### src/rtl/imem_loader.sv
// rtl/imem_loader.sv - boot-time byte-stream loader for the instruction RAM
module imem_loader #(
    parameter int ADDR_W = 10
) (
    input  logic              clk,
    input  logic              reset,
    input  logic              rx_valid,
    input  logic [7:0]        rx_data,
    output logic              rx_ready,
    output logic              we,
    output logic [ADDR_W-1:0] wa,
    output logic [31:0]       wd,
    output logic              busy,
    output logic              done,
    output logic              err,
    output logic              cpu_reset
);

    typedef enum logic [2:0] {
        HDR_HI = 3'd0,
        HDR_LO = 3'd1,
        DATA   = 3'd2,
        CSUM   = 3'd3,
        DONE   = 3'd4,
        ERR    = 3'd5
    } state_t;

    // Depth held at 32 bits so the 16-bit count compares without truncation.
    localparam logic [31:0] DEPTH = 32'd1 << ADDR_W;

    state_t            state;
    logic [7:0]        cnt_hi;
    logic [15:0]       cnt;
    logic [1:0]        bidx;
    logic [ADDR_W-1:0] widx;
    logic [7:0]        sum;
    logic [23:0]       shift;

    logic              xfer;
    logic [15:0]       n_hdr;
    logic [7:0]        sum_next;
    logic [15:0]       last_idx;
    logic [15:0]       widx16;

    assign xfer     = rx_valid & rx_ready;
    assign n_hdr    = {cnt_hi, rx_data};
    assign sum_next = sum + rx_data;
    assign last_idx = cnt - 16'd1;
    assign widx16   = 16'(widx);

    // Status outputs are pure decodes of the state register.
    assign rx_ready  = (state != DONE) && (state != ERR);
    assign busy      = (state != DONE) && (state != ERR);
    assign done      = (state == DONE);
    assign err       = (state == ERR);
    assign cpu_reset = (state != DONE);

    // Loader FSM: header parse, word assembly with one-deep write register, checksum verdict.
    always_ff @(posedge clk) begin
        if (reset) begin
            state  <= HDR_HI;
            cnt_hi <= 8'd0;
            cnt    <= 16'd0;
            bidx   <= 2'd0;
            widx   <= '0;
            sum    <= 8'd0;
            shift  <= 24'd0;
            we     <= 1'b0;
            wa     <= '0;
            wd     <= 32'd0;
        end else begin
            // The strobe lasts exactly one cycle; wa/wd keep their last values.
            we <= 1'b0;
            case (state)
                HDR_HI: begin
                    if (xfer) begin
                        cnt_hi <= rx_data;
                        state  <= HDR_LO;
                    end
                end
                HDR_LO: begin
                    if (xfer) begin
                        cnt <= n_hdr;
                        if ({16'd0, n_hdr} > DEPTH) begin
                            state <= ERR;
                        end else if (n_hdr == 16'd0) begin
                            state <= CSUM;
                        end else begin
                            state <= DATA;
                        end
                    end
                end
                DATA: begin
                    if (xfer) begin
                        shift <= {shift[15:0], rx_data};
                        sum   <= sum_next;
                        bidx  <= bidx + 2'd1;
                        if (bidx == 2'd3) begin
                            we   <= 1'b1;
                            wa   <= widx;
                            wd   <= {shift, rx_data};
                            widx <= widx + ADDR_W'(1);
                            if (widx16 == last_idx) begin
                                state <= CSUM;
                            end
                        end
                    end
                end
                CSUM: begin
                    if (xfer) begin
                        state <= (sum_next == 8'd0) ? DONE : ERR;
                    end
                end
                default: begin
                    // DONE and ERR are terminal until reset.
                end
            endcase
        end
    end

endmodule

### config.mk
export PLATFORM = asap7
export DESIGN_NAME = imem_loader
export DESIGN_NICKNAME = d
export VERILOG_FILES = /design/src/rtl/imem_loader.sv
export SDC_FILE = /design/constraint.sdc
export NUM_CORES = 1
export LEC_CHECK = 0
export ABC_AREA = 0
export BUFFER_PORTS_ARGS = -buffer_cell BUFx2_ASAP7_75t_R
export CAP_MARGIN = 20
export CORE_MARGIN = 2
export CORE_UTILIZATION = 60
export CORNER = WC
export CTS_CLUSTER_SIZE = 8
export DETAILED_ROUTE_END_ITERATION = 10
export PLACE_DENSITY = 0.93
export SYNTH_ARGS = -nofsm -noshare
export SYNTH_HDL_FRONTEND = slang
export SYNTH_SLANG_ARGS = --single-unit
### constraint.sdc
# times in ps, capacitances in fF
create_clock -name clk -period 760 [get_ports clk]
set_input_delay 152 -clock clk [delete_from_list [all_inputs] [get_ports clk]]
set_output_delay 152 -clock clk [all_outputs]
set_load 10 [all_outputs]
### asap7_excerpts/config.mk
# From asap7/config.mk (excerpt)
# The design's config.mk overrides what is set with ?=.
export DONT_USE_CELLS          = *x1p*_ASAP7* *xp*_ASAP7*
export DONT_USE_CELLS          += SDF* ICG*
export MIN_ROUTING_LAYER       ?= M2
export MIN_CLK_ROUTING_LAYER   ?= M4
export MAX_ROUTING_LAYER       ?= M7
### asap7_excerpts/tech.lef
# From asap7/lef/asap7_tech_1x_201209.lef (excerpt)
LAYER M2
  TYPE ROUTING ;
  DIRECTION HORIZONTAL ;
  WIDTH 0.018 ;
  PITCH 0.045 0.036 ;
END M2
LAYER M3
  TYPE ROUTING ;
  DIRECTION VERTICAL ;
  PITCH 0.036 ;
  WIDTH 0.018 ;
END M3
LAYER M4
  TYPE ROUTING ;
  DIRECTION HORIZONTAL ;
  PITCH 0.048 ;
  WIDTH 0.024 ;
END M4
LAYER M5
  TYPE ROUTING ;
  DIRECTION VERTICAL ;
  PITCH 0.048 ;
  WIDTH 0.024 ;
END M5
LAYER M6
  TYPE ROUTING ;
  DIRECTION HORIZONTAL ;
  PITCH 0.064 ;
  WIDTH 0.032 ;
END M6
LAYER M7
  TYPE ROUTING ;
  DIRECTION VERTICAL ;
  PITCH 0.064 ;
  WIDTH 0.032 ;
  TYPE ROUTING ;
  DIRECTION VERTICAL ;
END M7
# From asap7/lef/asap7sc7p5t_28_R_1x_220121a.lef (excerpt)
SITE asap7sc7p5t
  CLASS CORE ;
  SIZE 0.054 BY 0.270 ;
END asap7sc7p5t
### asap7_excerpts/setRC.tcl
# From asap7/setRC.tcl (excerpt)
# kohm/um and fF/um, for estimates until the routed wires are extracted.
set_layer_rc -layer M2 -resistance 4.62311E-02 -capacitance 1.84542E-01
set_layer_rc -layer M3 -resistance 3.63251E-02 -capacitance 1.53955E-01
set_layer_rc -layer M4 -resistance 2.03083E-02 -capacitance 1.89434E-01
set_layer_rc -layer M5 -resistance 1.93005E-02 -capacitance 1.71593E-01
set_layer_rc -layer M6 -resistance 1.18619E-02 -capacitance 1.76146E-01
set_layer_rc -layer M7 -resistance 1.25311E-02 -capacitance 1.47030E-01
set_wire_rc -signal -resistance 3.23151E-02 -capacitance 1.73323E-01
set_wire_rc -clock -resistance 5.13971E-02 -capacitance 1.44549E-01
### asap7_excerpts/cells.lib
/* Excerpt of the cell library that the flow read, with its values unchanged. It holds, for a
   selection of cell families, the type with the most instances after synthesis (run 1). Some cells
   of the worst setup path after synthesis (run 1) are included. Delay tables are given for some
   arcs of that path. All files have the units and conditions of the first. Everything else is left
   out. */
/* asap7/lib/NLDM/asap7sc7p5t_INVBUF_RVT_SS_nldm_220122.lib.gz */
library (asap7sc7p5t_INVBUF_RVT_SS_nldm_211120) {
  delay_model : table_lookup;
  capacitive_load_unit (1,ff);
  leakage_power_unit : "1pW";
  time_unit : "1ps";
  voltage_unit : "1V";
  nom_temperature : 100;
  nom_voltage : 0.63;
  operating_conditions (PVT_0P63V_100C) {
    process : 1;
    temperature : 100;
    voltage : 0.63;
  }
  cell (BUFx2_ASAP7_75t_R) {
    area : 0.0729;
    leakage_power () {
      value : 1885.9;
    }
    pin (Y) {
      direction : output;
      function : "A";
    }
    pin (A) {
      direction : input;
      capacitance : 0.5065;
    }
  }
}
/* asap7/lib/NLDM/asap7sc7p5t_SEQ_RVT_SS_nldm_220123.lib */
library (asap7sc7p5t_SEQ_RVT_SS_nldm_220123) {
  cell (DFFHQNx1_ASAP7_75t_R) {
    area : 0.2916;
    leakage_power () {
      value : 3148.24;
    }
    pin (QN) {
      direction : output;
      function : "IQN";
    }
    pin (CLK) {
      direction : input;
      capacitance : 0.446638;
    }
    pin (D) {
      direction : input;
      capacitance : 0.524726;
    }
    ff (IQN,IQNN) {
      clocked_on : "CLK";
      next_state : "!D";
    }
  }
}
/* asap7/lib/NLDM/asap7sc7p5t_SIMPLE_RVT_SS_nldm_211120.lib.gz */
library (asap7sc7p5t_SIMPLE_RVT_SS_nldm_211120) {
  lu_table_template (delay_template_7x7_x1) {
    variable_1 : input_net_transition;
    variable_2 : total_output_net_capacitance;
  }
  cell (AND2x2_ASAP7_75t_R) {
    area : 0.08748;
    pin (Y) {
      direction : output;
      function : "(A * B)";
      timing () {
        related_pin : "B";
        timing_sense : positive_unate;
        timing_type : combinational;
        cell_rise (delay_template_7x7_x1) {
          index_1 ("5, 10, 20, 40, 80, 160, 320");
          index_2 ("1.44, 2.88, 5.76, 11.52, 23.04, 46.08, 92.16");
          values ( \
            "27.9971, 33.6814, 43.6938, 62.556, 99.6417, 173.513, 321.044", \
            "29.6422, 35.3243, 45.3045, 64.2141, 101.282, 175.126, 322.664", \
            "32.8624, 38.5289, 48.544, 67.4141, 104.511, 178.392, 325.949", \
            "39.1545, 44.7979, 54.791, 73.6516, 110.788, 184.788, 332.309", \
            "48.3686, 54.1786, 64.3634, 83.3068, 120.4, 194.307, 341.884", \
            "61.0362, 67.081, 77.093, 96.362, 133.583, 207.427, 354.98", \
            "77.367, 84.0879, 94.6544, 113.627, 150.68, 225.064, 372.528" \
          );
        }
      }
    }
    pin (A) {
      direction : input;
      capacitance : 0.447496;
    }
    pin (B) {
      direction : input;
      capacitance : 0.490388;
    }
  }
  cell (NAND2x1_ASAP7_75t_R) {
    area : 0.08748;
    leakage_power () {
      value : 1019.9;
    }
    pin (Y) {
      direction : output;
      function : "(!A) + (!B)";
      timing () {
        related_pin : "B";
        timing_sense : negative_unate;
        timing_type : combinational;
        cell_fall (delay_template_7x7_x1) {
          index_1 ("5, 10, 20, 40, 80, 160, 320");
          index_2 ("0.72, 1.44, 2.88, 5.76, 11.52, 23.04, 46.08");
          values ( \
            "9.04854, 12.295, 18.7377, 31.3295, 56.5121, 106.926, 207.685", \
            "10.6959, 13.9157, 20.2713, 32.9274, 58.1465, 108.504, 209.284", \
            "13.6523, 17.3212, 23.6727, 36.3268, 61.5266, 111.892, 212.49", \
            "17.6222, 22.6604, 30.5918, 43.5317, 68.4885, 118.522, 219.377", \
            "22.5577, 29.4689, 40.4363, 56.6554, 82.4762, 132.469, 232.882", \
            "28.3729, 38.0318, 53.0942, 75.6394, 108.877, 159.779, 261.03", \
            "34.65, 47.8183, 68.7592, 99.8869, 144.873, 213.552, 318.866" \
          );
        }
      }
    }
    pin (A) {
      direction : input;
      capacitance : 0.924899;
    }
    pin (B) {
      direction : input;
      capacitance : 0.924444;
    }
  }
  cell (OR4x1_ASAP7_75t_R) {
    area : 0.10206;
    pin (Y) {
      direction : output;
      function : "(A) + (B) + (C) + (D)";
      timing () {
        related_pin : "C";
        timing_sense : positive_unate;
        timing_type : combinational;
        cell_fall (delay_template_7x7_x1) {
          index_1 ("5, 10, 20, 40, 80, 160, 320");
          index_2 ("0.72, 1.44, 2.88, 5.76, 11.52, 23.04, 46.08");
          values ( \
            "55.8305, 62.1563, 72.2673, 88.9718, 118.536, 174.891, 286.385", \
            "56.8317, 63.1459, 73.2411, 89.9646, 119.531, 175.885, 287.384", \
            "58.7006, 65.0076, 75.1061, 91.827, 121.428, 177.756, 289.253", \
            "62.1578, 68.4598, 78.5703, 95.2756, 124.853, 181.19, 292.716", \
            "68.5641, 74.97, 85.1382, 101.969, 131.607, 187.915, 299.43", \
            "77.4539, 84.1589, 94.863, 112.248, 142.525, 199.155, 310.546", \
            "92.0786, 99.2649, 110.555, 128.498, 159.276, 216.44, 328.729" \
          );
        }
      }
    }
    pin (A) {
      direction : input;
      capacitance : 0.553988;
    }
    pin (B) {
      direction : input;
      capacitance : 0.50988;
    }
    pin (C) {
      direction : input;
      capacitance : 0.505853;
    }
    pin (D) {
      direction : input;
      capacitance : 0.524946;
    }
  }
}
# Cells and area after synthesis (run 1), for the excerpt's cell types
# synth_cell_usage
cell	n	total_area_um2
BUFx2	132	9.623
DFFHQNx1	114	33.242
NAND2x1	106	9.273
AND2x2	11	0.962
OR4x1	4	0.408
other types (27)	319	30.647
all cells	686	84.156

# Worst setup path after synthesis (run 1), arc by arc
# Ideal clock, no wire load.
# synth_path_start
path_type	input port to flip-flop
port_arrival_ps	152.0
# synth_path_arcs
cell	pins	edge_in_out	input_slew_ps	load_fF	cell_delay_ps
NAND2x1	B -> Y	rise -> fall	0.0	2.47	15.3
OR4x1	C -> Y	fall -> fall	36.2	2.99	78.5
OR5x1	E -> Y	fall -> fall	45.4	2.42	92.2
OR3x1	C -> Y	fall -> fall	44.7	2.42	62.4
OR3x1	C -> Y	fall -> fall	36.4	1.91	57.8
OR2x2	B -> Y	fall -> fall	31.5	1.40	42.2
XOR2x2	B -> Y	fall -> rise	18.4	0.49	48.8
AND2x2	B -> Y	rise -> rise	14.6	0.52	27.5
# synth_capture
arrival_ps	576.7
required_ps	731.9
path_slack_ps	155.1

==> flow_summary_export.csv, run 1 <==
group,metric,value,unit
floorplan,die_w,15.84,um
pwr,cellPowerDensity,4531,mW/mm2
route,wl,1456,um
route,ant_nets,0,
setup_path,cp.arrival,439,ps
setup_path,endpoint_kind,"output pin",
sta,final-setup-viol-count,0,
clocking,cts_sinks,114,
sta,rsz0062_at_grt,"false",
synth,syn_inst,686,
route,wl_m3,745,um
global_route,grt_use_total,0.07221,
synth,synth.top_cell.area_share,0.3950,
clocking,cts_tree,"done",
synth,yosys.cell_count.top_type,"BUFx2",
synth,synth.top_cells.by_count,"BUFx2, DFFHQNx1, NAND2x1, OA211x2, INVx1",
pwr,power,0.0003992,W
synth,synth_comb_area_leader,"simple AND/OR/NAND/NOR gates",
final_layout,insertedDiodeCount,0,
final_layout,drive_above_1_share,0.4065,
synth,yosys_warnings,1,
setup_path,cp-start-kind,"flop",
pwr,p_leak,1220,nW
synth,synth-compound-area-share,0.1755,
clocking,path_clk_slew,22,ps
sta,finalMaxSlewViolations,0,
clocking,numCtsBuffers,17,
sta,min_period,591.4,ps
floorplan,coreArea,136.7,um2
sta,hold_viol,0,
place,port_buffers,58,
final_layout,area_growth,4.695,%
route,drtIter0Drc,167,
sta,fin_ws,168.6,ps
global_route,grt_overflow,0,
global_route,grt_max_degree,80,
clocking,postCtsSetupBuffers,0,
setup_path,worstPathCellList,"INVx1 > OR3x1 > INVx1 > BUFx2",
route,detail_route.drc_violations,0,
clocking,clk_latency,123,ps
sta,slew_headroom,0.2492,
clocking,clockBufferDepth,2,
clocking,hold_buffers,0,
sta,fmax,1691,MHz
place,dp_slack,110.1,ps
synth,ys.flop_type,"DFFHQNx1",
synth,synth.avg_cell_area,0.1227,um2
route,routed_via_density,7.265,
clocking,ctsResizeCount,0,
sta,skew,7.670,ps
setup_path,critical_path_class,"flop to output pin",
place,dp_hpwl,1005,um
route,m4_length,141,um
floorplan,num_rows,43,
global_route,grt_pass1_vias,4915,
route,via_count,5325,
sta,tightest_slew,240.2,ps
pwr,vdd_drop_max,2.450,mV
place,gp_congestion,0.5768,
clocking,cts-root-buf,"BUFx4",
sta,finalCritPeriodShare,0.7782,
run_status,outcome,"finished clean",
global_route,grt_pass1_wl,2343,um
synth,synth_seq_area_share,0.3950,
synth,synthXorXnorAreaFrac,0.05353,
synth,synth-simple-area-share,0.1992,
final_layout,final_area,88.11,um2
setup_path,cp_common_cell,"INVx1",
synth,synth_top_area_cell,"DFFHQNx1",
setup_path,cp_top_family,"buffers and inverters",
worst_hold_path,hp-class,"input pin to flop",
setup_path,crit_path_max_fanout,8,
synth,synthAdderAreaFrac,0.01178,
synth,synth_cell_types,32,
floorplan,die_h,15.84,um
setup_path,worstPathBufferInverterCount,3,
synth,syn_area,84.16,um2
setup_path,slowest_stage,"DFFHQNx1",
job,maxCapViolCount,0,
synth,ys_ff_latch,114,
floorplan,ios,59,
route,routedWlPerCell,1.986,um
place,dpl_cell_area,81.49,um2
synth,syn_nets,698,
final_layout,nets,646,
synth,synthArstFlopShare,0,
sta,tns,0,ps
route,dr.pass1.iters,4,
setup_path,cp.required,608,ps
clocking,htreeDepth,4,
floorplan,start_util,0.6157,
setup_path,cpPeakStageDelay,118,ps
floorplan,die-area,251.0,um2
route,drt-m2-wl,528,um
synth,ys_top_cells_by_area,"DFFHQNx1, OA211x2, BUFx2, NAND2x1, INVx1",
-- sequential cells by signal, indices dropped and copies added (netlist names) --
name and count:
cnt_hi 8, cnt 16, widx 10, wd 32, state 3, shift 24, bidx 2, wa 10
we 1, sum 8
-- layout by cell type, fill, tap and decap left out, drive strengths merged, types with 3 or more instances in the layout --
master  count
DFFHQN    114
NAND2     106
OA211     100
INV        97
BUF        90
XNOR2      20
AND3       16
OR2        15
AND2       11
OR3         9
NOR2        9
XOR2        8
OA21        7
AND4        6
MAJ         6
AND5        5
OR4         4
AO21        4
OR5         4
AO221       3
AOI21       3
-- cell type report --
type                       instances  area [um2]
multi-input combinational        346       37.03
tap                               86       2.508
fill                             627       48.57
sequential                       114       33.24
clock inverter                     5      0.4520
inverter                          92       4.053
clock buffer                      27       6.167
timing repair buffer              63       4.651
-- routing by layer --
metal | track usage | part of all wire | up-vias
M4 | 0.02682 | 0.097 | 54
M7 | 0 | 0 | -
M2 | 0.1509 | 0.36 | 2901
M6 | 0 | 0 | 0
M3 | 0.1506 | 0.51 | 315
M1 | - | - | 2055
M5 | 0.02230 | 0.027 | 0
-- report_power, final --
part / leakage [nW] / internal [W] / switching, W
clock network: 137 / 0.000137 / 0.0000606
registers: 291 / 0.000149 / 0.00000621
logic: 792 / 0.0000228 / 0.0000217
-- worst reg2reg max path, stage by stage (launching register included) --
cell and delay, ps:
DFFHQNx1 116, AND5x2 76, XNOR2x1 40, AND5x1 63
AND5x1 62, AND5x1 72, OR2x2 47, AND4x1 51
AO32x1 40
-- metrics by stage --
| step | util | hold WS [ps] | cells |
|---|---|---|---|
| 3_3_place_gp | 0.5962 | 103.3 | 701 |
| 4_1_cts | 0.6447 | 62.10 | 733 |
| 5_1_grt | 0.6447 | 58.28 | 733 |
| 3_5_place_dp | 0.5962 | 105.4 | 701 |
| 6_report | 0.6447 | 66.43 | 733 |
| 2_1_floorplan | - | 99.30 | 686 |
-- path summary, 6_finish.rpt --
| check | depth (start not counted) | from | endpoint | slack (ps) |
|---|---|---|---|---|
| setup / recovery | 4 | state[1] | done | 169 |
| hold / removal | 2 | reset | shift[0] | 66 |
| setup reg to reg | 8 | cnt[0] | state[0] | 169 |
| hold reg to reg | 2 | wa[0] | wa[0] | 106 |
-- cell families (layout without fill, tap and decap cells) --
group                    count (synthesis)  in the layout
flip-flops                             114            114
AND/OR/NAND/NOR                        185            185
AO/OA/AOI/OAI                          126            126
XOR/XNOR                                28             28
buffers and inverters                  226            187
adder cells (fa/ha/maj)                  7              7
Power figures use the tool's default switching activity.
==> inputs of run 2 (changes only) <==
Clock period 760 ps to 550 ps, I/O delays scaled along.
==> flow_summary_export.csv, run 2 (synthesis gave the netlist of run 1 again) <==
group,metric,value,unit
global_route,grt_overflow,0,
sta,rsz0062_at_grt,"false",
clocking,hold_buffers,0,
sta,finalCritPeriodShare,0.9739,
sta,fmax,1867,MHz
final_layout,regMostFlops,"wd",
global_route,grt_use_total,0.07595,
clocking,cts_sinks,114,
clocking,ctsResizeCount,0,
sta,tightest_slew,237.4,ps
sta,hold_viol,0,
clocking,postCtsSetupBuffers,0,
global_route,grt_max_degree,51,
floorplan,ios,59,
route,dr.pass1.iters,4,
sta,min_period,535.6,ps
pwr,cellPowerDensity,5929,mW/mm2
pwr,vdd_drop_max,2.925,mV
sta,final-setup-viol-count,0,
global_route,grt_pass1_vias,5056,
route,routed_via_density,7.120,
pwr,p_int,0.0004138,W
final_layout,drive_above_1_share,0.4368,
setup_path,critical_path_class,"flop to output pin",
sta,slew_headroom,0.2580,
route,wl,1541,um
pwr,swShare,0.2236,
floorplan,die-area,251.0,um2
setup_path,cp-start-kind,"flop",
final_layout,area_growth,7.138,%
floorplan,die_h,15.84,um
route,routedWlPerCell,2.012,um
final_layout,nets,679,
route,via_count,5454,
floorplan,coreArea,136.7,um2
place,gp_congestion,0.5796,
job,maxCapViolCount,0,
setup_path,crit_path_max_fanout,7,
final_layout,insertedDiodeCount,0,
final_layout,mostFrequentLayoutCells,"DFFHQNx1, NAND2x1, OA211x2",
floorplan,start_util,0.6157,
clocking,numCtsBuffers,17,
route,detail_route.drc_violations,0,
setup_path,cp.arrival,426,ps
place,dp_slack,3.108,ps
final_layout,final_common_cell,"DFFHQNx1",
global_route,grt_pass1_wl,2457,um
pwr,clock_power_share,0.472,
run_status,outcome,"finished clean",
pwr,comb_power_share,0.128,
pwr,switching_power,0.0001195,W
sta,skew,9.932,ps
final_layout,largest_reg_flops,32,
clocking,htreeDepth,4,
clocking,clockBufferDepth,2,
worst_hold_path,hp-class,"input pin to flop",
clocking,path_clk_slew,21,ps
place,dp_hpwl,1096,um
sta,fin_ws,14.37,ps
place,dpl_cell_area,84.08,um2
final_layout,reg_top3,"wd: 32 flops, shift: 24 flops, cnt: 16 flops",
final_layout,final_area,90.16,um2
pwr,p_leak,1256,nW
clocking,cts-root-buf,"BUFx4",
final_layout,fillers,608,
floorplan,num_rows,43,
clocking,cts_tree,"done",
floorplan,die_w,15.84,um
sta,finalMaxSlewViolations,0,
pwr,sequentialPowerShare,0.399,
route,ant_nets,0,
setup_path,endpoint_kind,"output pin",
place,placed_cells,734,
clocking,clk_latency,124,ps
route,drtIter0Drc,138,
setup_path,cp.required,440,ps
place,port_buffers,58,
final_layout,stdcell_count,766,
==> run 2: worst paths after layout <==
kind / start / to / slack [ps] / cells past startpoint
worst max-delay path: state[1] / done / 14 / 5
worst min-delay path: reset / wa[0] / 25 / 2
worst max register to register: cnt[0] / state[2] / 17 / 10
worst min register to register: wa[0] / wa[0] / 108 / 2
==> run 2: final cells by class <==
cell class	count	area, um2	area share
clock buffers	29	5.861	0.06501
flip-flops and latches	114	33.24	0.3687
inverters	92	4.068	0.04512
well taps	86	2.508	0.02781
clock inverters	3	0.2187	0.002426
multi-input cells	346	37.03	0.4107
repair buffers	96	7.232	0.08021
==> run 2: per-stage QoR <==
stage | TNS (ps) | hold slack [ps] | total power, W | util
2_1_floorplan | -7.642 | 99.30 | 0.0002829 | -
3_3_place_gp | 0 | 104.4 | 0.0002850 | 0.6152
3_5_place_dp | 0 | 106.7 | 0.0002868 | 0.6152
4_1_cts | 0 | 22.05 | 0.0005356 | 0.6597
5_1_grt | 0 | 19.56 | 0.0005469 | 0.6597
6_report | 0 | 24.70 | 0.0005346 | 0.6597
==> run 2: per-layer routing <==
| metal | vias up | track usage | routed length (um) |
|---|---|---|---|
| M5 | 0 | 0.02739 | 53 |
| M4 | 56 | 0.02825 | 154 |
| M7 | - | 0 | 0 |
| M2 | 2925 | 0.1551 | 549 |
| M3 | 352 | 0.1584 | 783 |
| M6 | 0 | 0 | 0 |
| M1 | 2121 | - | - |
==> run 2: critical path: stages, from the launching register on <==
cell	delay (ps)
DFFHQNx1	82
BUFx2	51
INVx1	38
OR3x1	56
INVx1	15
BUFx2	58
==> run 2: power groups by stage <==
stage / Combinational, W / Clock (W) / Sequential, W
floorplan: 0.0000634 / 0 / 0.000220
global placement: 0.0000657 / 0 / 0.000219
detailed placement: 0.0000673 / 0 / 0.000220
CTS: 0.0000680 / 0.000254 / 0.000213
global route: 0.0000713 / 0.000262 / 0.000214
finish: 0.0000687 / 0.000252 / 0.000213
==> inputs of run 3 (changes only) <==
Settings changed: ABC_AREA 0 to 1, HOLD_SLACK_MARGIN set to 15.0.
==> flow_summary_export.csv, run 3 <==
group,metric,value,unit
run_status,outcome,"finished clean",
route,drtIter0Drc,136,
synth,synth_top_area_cell,"DFFHQNx1",
sta,skew,7.638,ps
worst_hold_path,hold_end,"wd[3]",
sta,tightest_slew,215.4,ps
synth,ys.flop_type,"DFFHQNx1",
synth,synth.top_cells.by_count,"INVx1, DFFHQNx1, NAND2x1, BUFx2, NOR2x1",
sta,rsz0062_at_grt,"false",
global_route,grt_max_degree,37,
clocking,cts_sinks,114,
place,gp_congestion,0.5411,
setup_path,cp.arrival,417,ps
final_layout,reg_top3,"wd: 32 flops, shift: 24 flops, cnt: 16 flops",
sta,fin_ws,22.67,ps
final_layout,multi_input_area,40.14,um2
final_layout,ff_latch_area,33.24,um2
clocking,hold_buffers,0,
pwr,cellPowerDensity,6339,mW/mm2
clocking,clockBufferDepth,2,
sta,hold_viol,0,
sta,finalCritPeriodShare,0.9588,
clocking,clk_latency,123,ps
sta,min_period,527.3,ps
final_layout,nets,732,
setup_path,endpoint_kind,"output pin",
place,dp_slack,23.19,ps
setup_path,cp_common_cell,"INVx1",
clocking,htreeDepth,4,
synth,syn_nets,703,
clocking,cts-root-buf,"BUFx4",
route,wl,1642,um
clocking,cts_tree,"done",
route,via_count,5635,
floorplan,ios,59,
synth,synth_seq_area_share,0.3965,
floorplan,die_h,15.82,um
final_layout,insertedDiodeCount,0,
setup_path,reg2reg_slack,28,ps
setup_path,rr_startpoint,"state[1]",
final_layout,regMostFlops,"wd",
sta,finalMaxSlewViolations,0,
route,ant_nets,0,
floorplan,coreArea,136.0,um2
synth,synth_cell_types,31,
synth,syn_area,83.84,um2
synth,syn_inst,691,
clocking,postCtsSetupBuffers,0,
setup_path,critical_path_class,"flop to output pin",
final_layout,drive_above_1_share,0.2947,
final_layout,largest_reg_flops,32,
place,dp_hpwl,1168,um
synth,yosys.cell_count.top_type,"INVx1",
synth,ys_ff_latch,114,
floorplan,die-area,250.3,um2
synth,ys_top_cells_by_area,"DFFHQNx1, INVx1, NAND2x1, BUFx2, AO22x1",
pwr,power,0.0005984,W
setup_path,reg2reg_to,"widx[6]",
synth,synthArstFlopShare,0,
setup_path,cp.required,440,ps
floorplan,die_w,15.82,um
worst_hold_path,min-delay-start,"rx_data[3]",
setup_path,cpPeakStageDelay,95,ps
floorplan,start_util,0.6162,
route,detail_route.drc_violations,0,
global_route,grt_pass1_wl,2635,um
worst_hold_path,whs_path_depth,2,
global_route,grt_pass1_vias,5379,
global_route,grt_use_total,0.08181,
setup_path,worstPathCellList,"INVx1 > NAND2x2 > NOR2x2 > INVx1 > BUFx2",
sta,tns,0,ps
sta,final-setup-viol-count,0,
job,maxCapViolCount,0,
route,dr.pass1.iters,4,
final_layout,final_common_cell,"INVx1",
synth,synth.avg_cell_area,0.1213,um2
setup_path,slowest_stage,"DFFHQNx1",
route,routed_via_density,6.880,
synth,synth.top_cell.area_share,0.3965,
final_layout,area_growth,12.59,%
final_layout,fillers,568,
sta,fmax,1896,MHz
route,routedWlPerCell,2.005,um
global_route,grt_overflow,0,
setup_path,crit_path_max_fanout,4,
clocking,numCtsBuffers,17,
clocking,path_clk_slew,22,ps
worst_hold_path,hp-class,"input pin to flop",
floorplan,num_rows,43,
place,port_buffers,58,
sta,slew_headroom,0.3270,
pwr,p_leak,1225,nW
synth,yosys_warnings,1,
setup_path,cp-start-kind,"flop",
setup_path,reg2reg_depth,12,
final_layout,mostFrequentLayoutCells,"INVx1, DFFHQNx1, NAND2x1",
pwr,vdd_drop_max,3.277,mV
## run 3: changes by cell type in the layout (fill, tap and decap cells not counted), moves of 20 or more
cell     delta
OA211x2    -74
INVx1      +50
NOR2x1     +38
NAND2x1    -37
AO22x1     +30
OA21x2     +28
BUFx2      -25
AOI21x1    +21
AO21x1     +20
## run 3: timing repair
item,CTS,global route
endpoints found under the setup margin,0,1
gates resized for setup,0,2
endpoints found under the hold margin,0,0
## run 3: cells by family (layout without fill, tap and decap cells)
| family | after synthesis | after routing | share of synthesized area |
|---|---|---|---|
| and+or+nand+nor | 188 | 188 | 0.2158 |
| buffers and inverters | 203 | 245 | 0.1268 |
| AOI/OAI and AO/OA | 168 | 168 | 0.2259 |
| DFF | 114 | 114 | 0.3965 |
| adders and majority gates | 1 | 1 | 0.002435 |
| xor gates and xnor gates | 17 | 17 | 0.03252 |
## run 3: critical path: cells and delay by family (launching register included)
kind / cells / cell delay [ps]
buffers and inverters: 3 / 127
DFF: 1 / 95
and+or+nand+nor: 2 / 70
## run 3: routing by layer
metal,vias to the layer above,wire length (um),GRT usage
M1,2221,-,-
M2,3033,593,0.1705
M3,332,860,0.1757
M4,49,145,0.02872
M5,0,43,0.02050
M6,0,0,0
M7,-,0,0
## run 3: per-stage QoR
| step | util | area [um2] | std cells | hold slack (ps) |
|---|---|---|---|---|
| 2_1_floorplan | - | 83.89 | 691 | 85.03 |
| 3_3_place_gp | 0.6419 | 87.33 | 787 | 88.26 |
| 3_5_place_dp | 0.6419 | 87.33 | 787 | 89.30 |
| 4_1_cts | 0.6930 | 94.27 | 819 | 28.73 |
| 5_1_grt | 0.6938 | 94.39 | 819 | 24.47 |
| 6_report | 0.6938 | 94.39 | 819 | 31.42 |
## run 3: how the worst max path moves through the flow
| stage | cells past startpoint | startpoint | endpoint | slack, ps |
|---|---|---|---|---|
| 2_1_floorplan | 4 | state[2] | cpu_reset | 6 |
| 3_3_place_gp | 14 | rx_data[0] | state[0] | 36 |
| 3_5_place_dp | 14 | rx_data[0] | state[0] | 23 |
| 4_1_cts | 5 | state[2] | cpu_reset | 9 |
| 5_1_grt | 5 | state[2] | cpu_reset | 6 |
| 6_report | 5 | state[2] | cpu_reset | 23 |
## run 3: report_power, final
part	internal (W)	leakage [nW]	switching [W]
clock	0.000202	145	0.0000859
combinational	0.0000370	788	0.0000549
sequential	0.000209	292	0.00000818
## run 3: layout make-up
cell class	instances	share of cell area
clock buffers	28	0.06951
well taps	86	0.02657
inverters	144	0.06735
flip-flops and latches	114	0.3522
multi-input cells	374	0.4252
repair buffers	69	0.05514
clock inverters	4	0.004016
